File: src/rtl/pkg_arb.sv
// Arbiter FSM states, requester identifiers and latency counter width.
package pkg_arb;
  localparam int LAT_CNT_W = 3;

  typedef enum logic [1:0] {ARB_IDLE, ARB_ISSUE, ARB_WAIT, ARB_DONE} state_t;
  typedef enum logic [1:0] {ARB_NONE, ARB_LDR, ARB_CU, ARB_DAT} master_t;
endpackage

File: src/rtl/pkg_ram.sv
// RAM device access types shared by the RAM device and its requesters.
package pkg_ram;
  localparam int RAM_ADDRW = 16;

  typedef enum logic [1:0] {RAM_NOP, RAM_FETCH, RAM_STORE} op_t;
  typedef enum logic [1:0] {RAM_SZ_B, RAM_SZ_H, RAM_SZ_W, RAM_SZ_D} size_t;
endpackage

File: src/rtl/arb_pick.sv
// Winner select: loader has fixed priority, CU/DAT alternate when both request.
module arb_pick
  import pkg_arb::*;
(
  input  logic    ldr_req_i,
  input  logic    cu_req_i,
  input  logic    dat_req_i,
  input  master_t rr_last_i,
  output master_t winner_o
);

  always_comb begin
    winner_o = ARB_NONE;
    if (ldr_req_i) begin
      winner_o = ARB_LDR;
    end else if (cu_req_i && dat_req_i) begin
      winner_o = (rr_last_i == ARB_CU) ? ARB_DAT : ARB_CU;
    end else if (cu_req_i) begin
      winner_o = ARB_CU;
    end else if (dat_req_i) begin
      winner_o = ARB_DAT;
    end
  end

endmodule

File: src/rtl/ram_arbiter.sv
// Shares one RAM device between loader, CU fetch and data bus via req/ack,
// registering the winning request and timing the RAM read latency.
module ram_arbiter
  import pkg_ram::*;
  import pkg_arb::*;
#(
  parameter int ADDR_W  = RAM_ADDRW,
  parameter int DATA_W  = 64,
  parameter int RAM_LAT = 1
) (
  input  logic              clk,
  input  logic              rst_n,
  input  logic              ldr_req,
  input  op_t               ldr_op,
  input  size_t             ldr_size,
  input  logic [ADDR_W-1:0] ldr_addr,
  input  logic [DATA_W-1:0] ldr_wdata,
  output logic              ldr_gnt,
  output logic              ldr_ack,
  output logic [DATA_W-1:0] ldr_rdata,
  input  logic              cu_req,
  input  op_t               cu_op,
  input  size_t             cu_size,
  input  logic [ADDR_W-1:0] cu_addr,
  input  logic [DATA_W-1:0] cu_wdata,
  output logic              cu_gnt,
  output logic              cu_ack,
  output logic [DATA_W-1:0] cu_rdata,
  input  logic              dat_req,
  input  op_t               dat_op,
  input  size_t             dat_size,
  input  logic [ADDR_W-1:0] dat_addr,
  input  logic [DATA_W-1:0] dat_wdata,
  output logic              dat_gnt,
  output logic              dat_ack,
  output logic [DATA_W-1:0] dat_rdata,
  output op_t               ram_op,
  output size_t             ram_size,
  output logic [ADDR_W-1:0] ram_addr,
  output logic [DATA_W-1:0] ram_wdata,
  input  logic [DATA_W-1:0] ram_rdata,
  output logic              busy
);

  localparam logic [LAT_CNT_W-1:0] LAT_INIT = LAT_CNT_W'(RAM_LAT - 1);
  localparam logic [LAT_CNT_W-1:0] LAT_ONE  = LAT_CNT_W'(1);

  state_t                state_q, state_d;
  master_t               owner_q, owner_d, rr_last_q, rr_last_d, winner;
  op_t                   op_q, op_d;
  size_t                 size_q, size_d;
  logic [ADDR_W-1:0]     addr_q, addr_d;
  logic [DATA_W-1:0]     wdata_q, wdata_d;
  logic [LAT_CNT_W-1:0]  lat_cnt_q, lat_cnt_d;
  logic [DATA_W-1:0]     ldr_rdata_q, ldr_rdata_d;
  logic [DATA_W-1:0]     cu_rdata_q, cu_rdata_d;
  logic [DATA_W-1:0]     dat_rdata_q, dat_rdata_d;

  arb_pick u_pick (
    .ldr_req_i (ldr_req),
    .cu_req_i  (cu_req),
    .dat_req_i (dat_req),
    .rr_last_i (rr_last_q),
    .winner_o  (winner)
  );

  always_ff @(posedge clk or negedge rst_n) begin
    if (!rst_n) begin
      state_q     <= ARB_IDLE;
      owner_q     <= ARB_NONE;
      rr_last_q   <= ARB_DAT;
      op_q        <= RAM_NOP;
      size_q      <= RAM_SZ_B;
      addr_q      <= '0;
      wdata_q     <= '0;
      lat_cnt_q   <= '0;
      ldr_rdata_q <= '0;
      cu_rdata_q  <= '0;
      dat_rdata_q <= '0;
    end else begin
      state_q     <= state_d;
      owner_q     <= owner_d;
      rr_last_q   <= rr_last_d;
      op_q        <= op_d;
      size_q      <= size_d;
      addr_q      <= addr_d;
      wdata_q     <= wdata_d;
      lat_cnt_q   <= lat_cnt_d;
      ldr_rdata_q <= ldr_rdata_d;
      cu_rdata_q  <= cu_rdata_d;
      dat_rdata_q <= dat_rdata_d;
    end
  end

  always_comb begin
    state_d     = state_q;
    owner_d     = owner_q;
    rr_last_d   = rr_last_q;
    op_d        = op_q;
    size_d      = size_q;
    addr_d      = addr_q;
    wdata_d     = wdata_q;
    lat_cnt_d   = lat_cnt_q;
    ldr_rdata_d = ldr_rdata_q;
    cu_rdata_d  = cu_rdata_q;
    dat_rdata_d = dat_rdata_q;
    ram_op      = RAM_NOP;
    ldr_ack     = 1'b0;
    cu_ack      = 1'b0;
    dat_ack     = 1'b0;

    case (state_q)
      ARB_IDLE: begin
        case (winner)
          ARB_LDR: begin
            op_d = ldr_op; size_d = ldr_size; addr_d = ldr_addr; wdata_d = ldr_wdata;
          end
          ARB_CU: begin
            op_d = cu_op; size_d = cu_size; addr_d = cu_addr; wdata_d = cu_wdata;
          end
          ARB_DAT: begin
            op_d = dat_op; size_d = dat_size; addr_d = dat_addr; wdata_d = dat_wdata;
          end
          default: ;
        endcase
        if (winner != ARB_NONE) begin
          owner_d = winner;
          state_d = ARB_ISSUE;
        end
      end
      ARB_ISSUE: begin
        ram_op    = op_q;
        lat_cnt_d = LAT_INIT;
        state_d   = (RAM_LAT > 1) ? ARB_WAIT : ARB_DONE;
      end
      ARB_WAIT: begin
        lat_cnt_d = lat_cnt_q - LAT_ONE;
        if (lat_cnt_q == LAT_ONE) state_d = ARB_DONE;
      end
      ARB_DONE: begin
        // RAM data_out is valid only in this cycle; capture it for the owner.
        case (owner_q)
          ARB_LDR: begin
            ldr_ack = 1'b1;
            if (op_q == RAM_FETCH) ldr_rdata_d = ram_rdata;
          end
          ARB_CU: begin
            cu_ack = 1'b1;
            if (op_q == RAM_FETCH) cu_rdata_d = ram_rdata;
          end
          ARB_DAT: begin
            dat_ack = 1'b1;
            if (op_q == RAM_FETCH) dat_rdata_d = ram_rdata;
          end
          default: ;
        endcase
        if (owner_q == ARB_CU || owner_q == ARB_DAT) rr_last_d = owner_q;
        state_d = ARB_IDLE;
      end
      default: state_d = ARB_IDLE;
    endcase
  end

  assign busy      = (state_q != ARB_IDLE);
  assign ldr_gnt   = busy && (owner_q == ARB_LDR);
  assign cu_gnt    = busy && (owner_q == ARB_CU);
  assign dat_gnt   = busy && (owner_q == ARB_DAT);
  assign ram_size  = size_q;
  assign ram_addr  = addr_q;
  assign ram_wdata = wdata_q;
  assign ldr_rdata = ldr_rdata_q;
  assign cu_rdata  = cu_rdata_q;
  assign dat_rdata = dat_rdata_q;

endmodule

File: config.mk
export PLATFORM = ihp-sg13g2
export DESIGN_NAME = ram_arbiter
export DESIGN_NICKNAME = d
export VERILOG_FILES = /design/src/rtl/pkg_arb.sv /design/src/rtl/pkg_ram.sv /design/src/rtl/arb_pick.sv /design/src/rtl/ram_arbiter.sv
export SDC_FILE = /design/constraint.sdc
export NUM_CORES = 1
export LEC_CHECK = 0
export BUFFER_PORTS_ARGS = -buffer_cell sg13g2_buf_2
export CORE_MARGIN = 20
export CORE_UTILIZATION = 44
export CTS_CLUSTER_DIAMETER = 40
export DETAILED_ROUTE_END_ITERATION = 6
export PLACE_DENSITY = 0.78
export SYNTH_ARGS = -nofsm -noshare
export SYNTH_HDL_FRONTEND = slang
export SYNTH_SLANG_ARGS = --single-unit
File: constraint.sdc
create_clock -name clk -period 1.2 [get_ports clk]
set_clock_uncertainty 0.15 [all_clocks]
set_input_delay 0.12 -clock clk [delete_from_list [all_inputs] [get_ports clk]]
set_output_delay 0.12 -clock clk [all_outputs]
set_load 0.01 [all_outputs]
# Word level (Yosys, flattened, before mapping)
# Cells that the tools add are included.
# op_classes
shifts,0
n_bitwise,0
n_mul,0
eq_ne,14
div,0
magnitude_cmp,0
n_addsub,1
n_reduce_logical,17
n_mux,20
# op_table
cell,count
one-hot mux 64 bit (3 select lines),1
one-hot mux 16 bit (3 select lines),1
"equality test 2 bit, second input constant",7
2-to-1 mux 2 bit,7
one-hot mux 2 bit (3 select lines),2
AND reduction 3 bit,3
"equality test 2 x 1 -> 1 bit, second input constant",4
one-hot mux 2 bit (4 select lines),1
AND reduction 2 bit,4
2-to-1 mux 1 bit,7
one-hot mux 3 bit (2 select lines),1
nonzero test 2 bit,3
logical AND 1 bit,4
"inequality test 2 bit, second input constant",2
"equality test 3 x 1 -> 1 bit, second input constant",1
nonzero test 3 bit,1
"subtractor 3 x 1 -> 3 bit, second input constant",1
logical NOT 2 bit,1
logical OR 1 bit,1
# totals
wordCells,63
mem_bits_ro,0
latchBits,0
ram_bits,0
register_bits,285
mem_count,0

# Logic depth before layout (Yosys ltp)
# Gate-level depths: netlist of run 1.
# depth
ltp_word,7
depth_mapped,8
depth_no_buf,4

# By module
# Synthesis of run 1 repeated with hierarchy kept, for this count alone.
# unflattened
hier_cells,1018
area_unflattened_um2,23365.8
# modules_own_cells
module,area_per_inst_um2,seq_area_each_um2,instances,cells_each
ram_arbiter,23316.8,13961.8,1,1013
arb_pick,49.0,0.0,1,5

# Worst setup path after synthesis of run 1
# OpenSTA, ideal clock, no wires.
# synth_path
path_type,register to register
start,register state_q[1]
end,register ldr_rdata_q[10] (netlist: ldr_rdata[10])
arrival_ns,0.939
setup_slack_ns,-0.012
path_buffers,3
synth_period_minus_slack_ns,1.212
stages_incl_launch_ff,7
cell_sequence,dfrbpq_1 > buf_16 > nand4_1 > nor2_1 > buf_8 > buf_8 > mux2_2
# synth_between
elab_chain_cells,2
# synth_rtl
element,line,rtl
from (decl),ram_arbiter.sv:48,"state_t state_q, state_d;"
from (signal assigned),ram_arbiter.sv:81,state_q <= state_d;
equality test 2 bit,ram_arbiter.sv:112,case (state_q)
AND reduction 3 bit (no line),n/a,
to (signal assigned),ram_arbiter.sv:89,ldr_rdata_q <= ldr_rdata_d;
to (decl),ram_arbiter.sv:55,"logic [DATA_W-1:0] ldr_rdata_q, ldr_rdata_d;"
# No other way between the ends.
# A chain may end at the register's enable or synchronous reset.

# Worst setup path in the final report of run 1
# layout_path
start,register op_q[1]
end,register ldr_rdata_q[23] (netlist: ldr_rdata[23])
# layout_between
elab_chain_cells,2
# layout_rtl
element,line,rtl
from (decl),ram_arbiter.sv:50,"op_t op_q, op_d;"
from (signal assigned),ram_arbiter.sv:84,op_q <= op_d;
equality test 2 x 1 -> 1 bit,ram_arbiter.sv:145,if (op_q == RAM_FETCH) ldr_rdata_d = ram_rdata;
AND reduction 3 bit (no line),n/a,
# No other way between the ends.

==> results.sh, run 1 <==
export IMPL_worst_pin_slew_ns=0.284
export IMPL_vias=15837
export IMPL_port_buffers=603
export IMPL_routabilityCongestion=0.710
export IMPL_min_path_type="primary input to flip-flop"
export IMPL_syn_area_per_cell_um2=23.8
export IMPL_design_power_total_w=0.0510
export IMPL_cellPowerDensity_nw_per_um2=1220
export IMPL_finalCritPeriodShare_pct=123
export IMPL_drcViolationCount=0
export IMPL_clock_fmax_mhz=678
export IMPL_synth_nets=1260
export IMPL_drt_iter0_markers=1856
export IMPL_critPathKind="flip-flop to flip-flop"
export IMPL_first_global_vias=14546
export IMPL_synth_distinct_cells=26
export IMPL_die_h_um=266
export IMPL_grt_max_degree=9
export IMPL_drtPass1Iterations=5
export IMPL_antenna_found_initial=0
export IMPL_leakagePower_nw=1150
export IMPL_clkLatencyLatePin_ns=0.31
export IMPL_fin_util_pct=84.5
export IMPL_setup_viol=285
export IMPL_fin_crit_ns=1.47
export IMPL_status="finished with violations"
export IMPL_worst_setup_path_start_kind="flip-flop"
export IMPL_grt_first_pass_wirelength_mm=138
export IMPL_post_drt_wl_per_cell_um=53.8
export IMPL_drt_total_wl_mm=116
export IMPL_synthCells=939
export IMPL_cts_sinks=285
export IMPL_synth_cell_area_um2=22400
export IMPL_ir_drop_mv=11.2
export IMPL_mostFrequentLayoutCell="buf_2"
export IMPL_initial_core_util_pct=45.4
export IMPL_num_rows=58
export IMPL_clock_root_buffer="buf_8"
export IMPL_setup_slack_ns=-0.274
export IMPL_cts_buffers_inserted=57
export IMPL_die_w_um=266
export IMPL_clock_path_buffers=3
export IMPL_endpoint_kind="flip-flop"
export IMPL_tritoncts="built"
export IMPL_drive_above_1_share_pct=51.3
export IMPL_tap_cells=0
export IMPL_core_um2=49400
export IMPL_syn_to_final_growth_pct=86.3
export IMPL_num_antenna_cells=0
export IMPL_final_cells=2160
export IMPL_r2r_setup_slack_ns=-0.27
export IMPL_drv_fanout=0
export IMPL_layout_nets=2452
export IMPL_fp_dieArea_um2=70500
export IMPL_synth_seq_area_share_pct=62.4
export IMPL_synth_seq_cells=285
export IMPL_io_pins=604
export IMPL_grt_total_usage_pct=18.1
export IMPL_antenna_left=0
export IMPL_hold_viol_final=0
export IMPL_arrival_ns=1.51
export IMPL_viasPerCell=7.33
export IMPL_cts_reportedPaths_clkPinSlew_ns=0.03
export IMPL_rsz0062_at_grt="yes"
export IMPL_final_max_slew_viol_count=0
export IMPL_slew_headroom_pct=88.7
export IMPL_final_cell_mix="buf_2, dlygate4sd3_1, dfrbpq_1"
export IMPL_ctsHtreeMaxLevel=3
export IMPL_dpl_cell_count=1694
export IMPL_yosys_warnings=1
export IMPL_violations="negative setup slack"
export IMPL_critPathRequiredTime_ns=1.24
export IMPL_cp_max_fo=8
export IMPL_drv_cap=0
export IMPL_dp_hpwl_mm=56.7
export IMPL_pre_cts_ws_ns=-0.358
export IMPL_gr_total_overflow=0
-- cells by family after synthesis --
family          Yosys count  share of synthesized area (%)
flops                   285                           62.4
compound gates          266                           12.2
mux                     192                           16.6
buf+inv                 161                           7.47
simple gates             33                           1.25
xor+xnor                  2                          0.130
-- power by group --
| part | switching (W) | internal [W] |
|---|---|---|
| Combinational | 0.00842 | 0.00986 |
| Sequential | 0.00257 | 0.0192 |
| Clock | 0.00368 | 0.00725 |
-- sequential cells by signal, summed over array words and instances (netlist names) --
signal	count
dat_rdata	64
rr_last_q	2
cu_rdata	64
ram_wdata	64
owner_q	2
ldr_rdata	64
ram_addr	16
lat_cnt_q	3
state_q	2
op_q	2
ram_size	2
-- synth_stat cells, drive strengths merged --
master | number | area [µm²]
or2 | 1 | 9.07
nand2b | 5 | 45.4
nor2 | 11 | 79.8
dfrbpq | 285 | 14000
a21oi | 88 | 804
nand4 | 1 | 10.9
xnor2 | 1 | 14.5
buf | 72 | 1190
nand2 | 3 | 21.8
xor2 | 1 | 14.5
a22oi | 171 | 1860
nand3 | 3 | 27.2
nand3b | 1 | 12.7
nor3 | 4 | 36.3
a21o | 1 | 12.7
inv | 89 | 484
mux2 | 192 | 3720
o21ai | 6 | 54.4
nor2b | 3 | 27.2
and2 | 1 | 9.07
-- worst paths after layout --
kind,startpoint,endpoint,cells past startpoint
max in group asynchronous,rst_n,ram_addr[10],5
max,op_q[1],ldr_rdata[23],8
min in group asynchronous,rst_n,lat_cnt_q[2],3
min reg2reg,ram_wdata[20],ram_wdata[20],2
max reg2reg,op_q[1],ldr_rdata[23],8
min,ldr_req,owner_q[0],4
-- timing repair --
item / in CTS / in global routing
endpoints found under the hold margin: 282 / 3
hold buffers: 319 / 1
setup buffers: 29 / 37
pin swaps: 17 / 106
gates resized for setup: 137 / 201
gates cloned: 0 / 0
setup endpoints to repair: 277 / 288
-- per-layer routing --
metal   global-route usage [%]  routed length (µm)  up-vias
Metal5                   0.478                1470        -
Metal4                    4.55               17500      168
Metal3                    27.1               48700     1860
Metal2                    42.2               48500     7763
Metal1                       -                   -     6046
-- per-stage QoR --
step | hold slack [ns] | TNS [ns] | cell area, µm²
finish | 0.0971 | -44.48 | 41700
global route | 0.0838 | -52.28 | 41700
CTS | -0.112 | -15.48 | 39400
detailed placement | 0.129 | -31.49 | 30000
global placement | 0.131 | -25.51 | 29900
floorplan | 0.0670 | 0 | 22400
-- area by class of cell --
cell class	instances	area (µm²)
Clock buffer	70	2720
Clock inverter	18	125
Fill cell	1053	7640
Inverter	89	526
Multi-Input combinational cell	493	7230
Sequential cell	285	14000
Timing Repair Buffer	1205	17100
-- worst max-delay path, stage by stage, from the launching register on --
cell and delay (ns):
dfrbpq_1 0.17, inv_2 0.04, nand4_1 0.20, buf_2 0.15, nor2_2 0.10, buf_8 0.12, buf_16 0.09, buf_1 0.10
mux2_2 0.21
Power figures use the tool's default switching activity.
==> run 2, diff against run 1 <==
--- a/config.mk
+++ b/config.mk
@@ -5,9 +5,11 @@
 export SDC_FILE = /design/constraint.sdc
 export NUM_CORES = 1
 export LEC_CHECK = 0
+export ABC_AREA = 1
+export ABC_CLOCK_PERIOD_IN_PS = 1200
 export BUFFER_PORTS_ARGS = -buffer_cell sg13g2_buf_2
 export CORE_MARGIN = 20
-export CORE_UTILIZATION = 44
+export CORE_UTILIZATION = 45
 export CTS_CLUSTER_DIAMETER = 40
 export DETAILED_ROUTE_END_ITERATION = 6
 export PLACE_DENSITY = 0.78
==> results.sh, run 2 <==
export IMPL_critPathRequiredTime_ns=1.25
export IMPL_worst_pin_slew_ns=0.254
export IMPL_reg2regPathDepth=9
export IMPL_clock_path_buffers=3
export IMPL_tritoncts="built"
export IMPL_synthMuxAreaShare_pct=0
export IMPL_rr_endpoint="ram_wdata[40]"
export IMPL_drt_total_wl_mm=124
export IMPL_synth_comb_area_leader="simple AND/OR/NAND/NOR gates"
export IMPL_synthCells=1485
export IMPL_pre_cts_ws_ns=-0.235
export IMPL_worst_path_buf_inv=5
export IMPL_synth_compound_area_share_pct=10.5
export IMPL_synth_common_cells="dfrbpq_1, nand2_1, o21ai_1"
export IMPL_dp_hpwl_mm=61.8
export IMPL_drive_above_1_share_pct=43.2
export IMPL_drtPass1Iterations=5
export IMPL_cpMaxStageDelayCell="dfrbpq_2"
export IMPL_post_drt_wl_per_cell_um=45.4
export IMPL_yosys_warnings=1
export IMPL_tap_cells=0
export IMPL_max_stage_delay_ns=0.19
export IMPL_worst_setup_path_start_kind="flip-flop"
export IMPL_final_cells=2727
export IMPL_synth_ff_type="dfrbpq_1"
export IMPL_fillerInstances=1304
export IMPL_io_pins=604
export IMPL_endpoint_kind="flip-flop"
export IMPL_finalCritPeriodShare_pct=114
export IMPL_syn_area_per_cell_um2=16.5
export IMPL_synth_top_cell_by_area="dfrbpq_1"
export IMPL_setup_slack_ns=-0.162
export IMPL_synth_distinct_cells=22
export IMPL_violations="negative setup slack"
export IMPL_grt_first_pass_wirelength_mm=149
export IMPL_grt_max_degree=9
export IMPL_min_path_type="primary input to flip-flop"
export IMPL_synthSimpleGateAreaFrac_pct=23.8
export IMPL_viasPerCell=7.09
export IMPL_synth_cell_area_um2=24400
export IMPL_hold_viol_final=0
export IMPL_yosys_cell_count_top_type="dfrbpq_1"
export IMPL_synth_xor_area_share_pct=0
export IMPL_grt_total_usage_pct=18.1
export IMPL_vias=19322
export IMPL_drv_cap=0
export IMPL_syn_to_final_growth_pct=84.1
export IMPL_num_rows=60
export IMPL_final_max_slew_viol_count=0
export IMPL_min_from="ldr_req"
export IMPL_cts_buffers_inserted=65
export IMPL_cpMostUsedCell="buf_16"
export IMPL_cts_sinks=285
export IMPL_drv_fanout=0
export IMPL_drcViolationCount=0
export IMPL_endpoint="ram_wdata[40]"
export IMPL_synth_seq_cells=285
export IMPL_leakagePower_nw=1160
export IMPL_path_cells="nor2_2, buf_8, buf_16, buf_16, buf_16, buf_1, nand3_1, nor2_2, a21oi_2"
export IMPL_core_um2=52800
export IMPL_synth_nets=1806
export IMPL_layout_nets=3011
export IMPL_fp_dieArea_um2=74600
export IMPL_initial_core_util_pct=46.3
export IMPL_final_cell_mix="buf_2, dlygate4sd3_1, dfrbpq_1"
export IMPL_dpl_cell_count=2252
export IMPL_r2r_setup_slack_ns=-0.16
export IMPL_crit_family="buffers and inverters"
export IMPL_port_buffers=603
export IMPL_status="finished with violations"
export IMPL_first_global_vias=16946
export IMPL_gr_total_overflow=0
export IMPL_die_w_um=273
export IMPL_drt_iter0_markers=2571
export IMPL_clkLatencyLatePin_ns=0.33
export IMPL_ir_drop_mv=16.4
export IMPL_critPathKind="flip-flop to flip-flop"
export IMPL_cp_depth=9
export IMPL_mostFrequentLayoutCell="buf_2"
export IMPL_cp_max_fo=7
export IMPL_synth_seq_area_share_pct=57.1
export IMPL_timing_rr_start="state_q[1]"
export IMPL_fin_crit_ns=1.36
export IMPL_netlist_area_leader_share_pct=57.1
export IMPL_routabilityCongestion=0.603
export IMPL_synth_area_leaders="dfrbpq_1, nand2_1, o21ai_1"
export IMPL_setup_viol=231
export IMPL_antenna_found_initial=1
export IMPL_cellPowerDensity_nw_per_um2=1150
export IMPL_tns_ns=-10.29
export IMPL_arrival_ns=1.41
export IMPL_num_antenna_cells=0
export IMPL_clock_fmax_mhz=734
export IMPL_crit_start="state_q[1]"
export IMPL_antenna_left=0
export IMPL_fin_util_pct=85.2
export IMPL_ctsHtreeMaxLevel=3
export IMPL_slew_headroom_pct=89.9
export IMPL_rsz0062_at_grt="yes"
export IMPL_cts_reportedPaths_clkPinSlew_ns=0.03
export IMPL_clock_root_buffer="buf_8"
export IMPL_die_h_um=273
-- run 2: cell types whose count changed after synthesis, moves of 9 or more --
cell / previous run / this run
nand3_1: 3 / 169
inv_1: 89 / 73
buf_8: 30 / 18
a22oi_1: 171 / 1
buf_1: 10 / 19
mux2_1: 62 / 0
buf_2: 16 / 26
buf_4: 15 / 41
nor2_1: 11 / 177
nand2_1: 3 / 284
mux2_2: 130 / 0
o21ai_1: 6 / 196
nor2b_1: 3 / 86
-- run 2: through the flow --
step / hold slack, ns / instance area, µm² / power, W
2_1_floorplan: 0.0670 / 24400 / 0.0250
3_3_place_gp: 0.124 / 31400 / 0.0312
3_5_place_dp: 0.119 / 31500 / 0.0316
4_1_cts: 0.0621 / 42200 / 0.0459
5_1_grt: 0.101 / 45000 / 0.0527
6_report: 0.118 / 45000 / 0.0516
-- run 2: cells by family (layout without fill, tap and decap cells) --
logic type,count (synthesis),after routing
flip-flops,285,285
buffers and inverters,186,1428
AND/OR/NAND/NOR,731,731
AO/OA/AOI/OAI,283,283
-- run 2: worst min path at each step --
stage                          endpoint  slack, ns  cells past startpoint
after floorplan             cu_rdata[0]       0.07                      0
after global placement     rr_last_q[1]       0.12                      2
after detailed placement   rr_last_q[1]       0.12                      2
after CTS                 ram_wdata[56]       0.06                      6
after global routing       ram_addr[10]       0.10                      6
final                      ram_addr[10]       0.12                      6
-- run 2: per-layer routing --
metal / wire length, µm / vias to the layer above / GRT usage, %
Metal3: 40800 / 2414 / 21.6
Metal2: 57700 / 9281 / 47.7
Metal1: - / 7547 / -
Metal4: 25000 / 80 / 6.64
Metal5: 417 / - / 0.0513
-- run 2: area by class of cell --
class	instances	area [µm²]	area share (%)
timing repair buffer	1248	17800	39.5
sequential	285	14000	31.0
multi-input combinational	1014	9340	20.8
clock buffer	83	3310	7.35
inverter	76	450	1.00
clock inverter	21	160	0.355
-- run 2: tightest hold or removal path: cells and delay by family --
family          cells  cell delay, ns
compound gates      1            0.06
buf+inv             3            0.27
simple gates        2            0.12
-- run 2: power breakdown --
part	internal (W)	switching [W]	total, W
registers	0.0188	0.00247	0.0212
logic	0.00838	0.00905	0.0174
clock network	0.00882	0.00410	0.0129
-- run 2: what timing repair did --
action / 4_1_cts / 5_1_grt
pin swaps: 44 / 140
setup buffers: 21 / 42
resized for setup: 196 / 341
endpoints found under the setup margin: 242 / 286
hold buffers: 317 / 0
hold endpoints to repair: 277 / 0
==> run 3, diff against run 2 <==
--- a/config.mk
+++ b/config.mk
@@ -8,11 +8,12 @@
 export ABC_AREA = 1
 export ABC_CLOCK_PERIOD_IN_PS = 1200
 export BUFFER_PORTS_ARGS = -buffer_cell sg13g2_buf_2
-export CORE_MARGIN = 20
+export CORE_MARGIN = 25
 export CORE_UTILIZATION = 45
 export CTS_CLUSTER_DIAMETER = 40
 export DETAILED_ROUTE_END_ITERATION = 6
 export PLACE_DENSITY = 0.78
+export RECOVER_POWER = 100
 export SYNTH_ARGS = -nofsm -noshare
 export SYNTH_HDL_FRONTEND = slang
 export SYNTH_SLANG_ARGS = --single-unit
==> results.sh, run 3 (synthesis gave the netlist of run 2 again) <==
export IMPL_status="finished with violations"
export IMPL_violations="negative setup slack"
export IMPL_regArea_um2=14000
export IMPL_finalCritPeriodShare_pct=112
export IMPL_vias=19393
export IMPL_rsz0062_at_grt="yes"
export IMPL_drt_total_wl_mm=127
export IMPL_cellPowerDensity_nw_per_um2=1130
export IMPL_critPathRequiredTime_ns=1.24
export IMPL_cts_sinks=285
export IMPL_fin_crit_ns=1.35
export IMPL_design_area_um2=45700
export IMPL_gr_total_overflow=0
export IMPL_final_cell_mix="buf_2, dlygate4sd3_1, dfrbpq_1"
export IMPL_cpMaxStageDelayCell="dfrbpq_1"
export IMPL_crit_family="simple AND/OR/NAND/NOR gates"
export IMPL_ir_drop_mv=15.9
export IMPL_initial_core_util_pct=45.6
export IMPL_setup_slack_ns=-0.149
export IMPL_io_pins=604
export IMPL_path_cells="nand2_2, nand2_2, nand2_2, buf_8, buf_8, buf_16, buf_1, nor2b_1, nor2_1, a21oi_2"
export IMPL_post_drt_wl_per_cell_um=46.3
export IMPL_die_w_um=283
export IMPL_ctsHtreeMaxLevel=3
export IMPL_cts_buffers_inserted=62
export IMPL_cp_max_fo=7
export IMPL_clock_root_buffer="buf_8"
export IMPL_worst_pin_slew_ns=0.300
export IMPL_antenna_left=0
export IMPL_hold_viol_final=0
export IMPL_hold_ws_ns=0.138
export IMPL_syn_to_final_growth_pct=86.8
export IMPL_num_rows=61
export IMPL_first_global_vias=16950
export IMPL_grt_total_usage_pct=16.7
export IMPL_dpl_cell_area_um2=31600
export IMPL_clock_fmax_mhz=741
export IMPL_drv_cap=0
export IMPL_tritoncts="built"
export IMPL_grt_first_pass_wirelength_mm=149
export IMPL_cp_depth=10
export IMPL_die_h_um=283
export IMPL_crit_start="rr_last_q[0]"
export IMPL_layout_nets=3016
export IMPL_rr_endpoint="ram_wdata[12]"
export IMPL_drtPass1Iterations=5
export IMPL_clkLatencyLatePin_ns=0.33
export IMPL_cts_reportedPaths_clkPinSlew_ns=0.03
export IMPL_reg2regPathDepth=10
export IMPL_port_buffers=603
export IMPL_core_um2=53600
export IMPL_grt_max_degree=9
export IMPL_fp_dieArea_um2=80100
export IMPL_endpoint_kind="flip-flop"
export IMPL_timing_rr_start="rr_last_q[0]"
export IMPL_mostFrequentLayoutCell="buf_2"
export IMPL_fillerInstances=1269
export IMPL_max_stage_delay_ns=0.21
export IMPL_drive_above_1_share_pct=45.4
export IMPL_antenna_found_initial=0
export IMPL_clock_path_buffers=3
export IMPL_viasPerCell=7.09
export IMPL_tap_cells=0
export IMPL_slew_headroom_pct=88.0
export IMPL_min_path_type="flip-flop to flip-flop"
export IMPL_drt_iter0_markers=2692
export IMPL_multiInputGateArea_um2=9560
export IMPL_routabilityCongestion=0.629
export IMPL_worst_setup_path_start_kind="flip-flop"
export IMPL_r2r_setup_slack_ns=-0.15
export IMPL_leakagePower_nw=1190
export IMPL_drcViolationCount=0
export IMPL_arrival_ns=1.39
export IMPL_critPathKind="flip-flop to flip-flop"
export IMPL_setup_viol=347
export IMPL_fin_util_pct=85.2
export IMPL_endpoint="ram_wdata[12]"
export IMPL_worst_path_buf_inv=4
export IMPL_dp_hpwl_mm=64.8
export IMPL_final_max_slew_viol_count=0
export IMPL_cpMostUsedCell="nand2_2"
export IMPL_drv_fanout=0
[run 3: cell types whose count changed in the layout (fill, tap and decap cells not counted), sizes merged]
cell	change
antennanp	+1
buf	+5
dlygate4sd3	-1
inv	+3
[run 3: cell type report]
cell class / count / area share (%)
clock buffers: 79 / 6.94
multi-input cells: 1014 / 20.9
flip-flops and latches: 285 / 30.6
repair buffers: 1256 / 40.1
clock inverters: 24 / 0.413
inverters: 76 / 0.986
diodes: 1 / 0.0119
[run 3: per-layer routing]
layer,vias to the layer above,global-route usage (%),wire [µm]
Metal5,-,0,201
Metal4,66,5.39,23600
Metal3,2306,20.1,42000
Metal2,9467,44.4,60900
Metal1,7554,-,-
[run 3: per-stage QoR]
stage	setup slack, ns	cells	power, W	TNS [ns]
final	-0.149	2735	0.0515	-17.40
after global routing	-0.231	2734	0.0528	-37.66
after CTS	-0.0434	2703	0.0453	-0.744
after detailed placement	-0.202	2265	0.0318	-8.59
after global placement	-0.109	2263	0.0314	-2.72
after floorplan	0.0787	1485	0.0250	0
[run 3: power by group]
part,switching [W],total [W],internal [W]
combinational,0.00919,0.0178,0.00856
sequential,0.00245,0.0212,0.0188
clock,0.00402,0.0125,0.00848
[run 3: worst min-delay path by stage]
stage	endpoint	cells after the start	startpoint
6_report	dat_rdata[7]	2	dat_rdata[7]
5_1_grt	cu_rdata[34]	2	cu_rdata[34]
4_1_cts	ram_wdata[24]	5	ldr_wdata[24]
3_5_place_dp	dat_rdata[7]	2	dat_rdata[7]
3_3_place_gp	dat_rdata[17]	2	dat_rdata[17]
2_1_floorplan	cu_rdata[0]	0	rst_n
[run 3: worst min-delay path, cell delays in order (launching register included)]
cell	delay, ns
dfrbpq_1	0.17
nand2_1	0.04
o21ai_1	0.04
[run 3: what timing repair did]
action	4_1_cts	5_1_grt
gates resized for setup	105	542
hold buffers	316	0
cloned	0	0
setup buffers	20	34
endpoints found under the setup margin	200	277
hold endpoints to repair	277	0
pin swaps	35	122
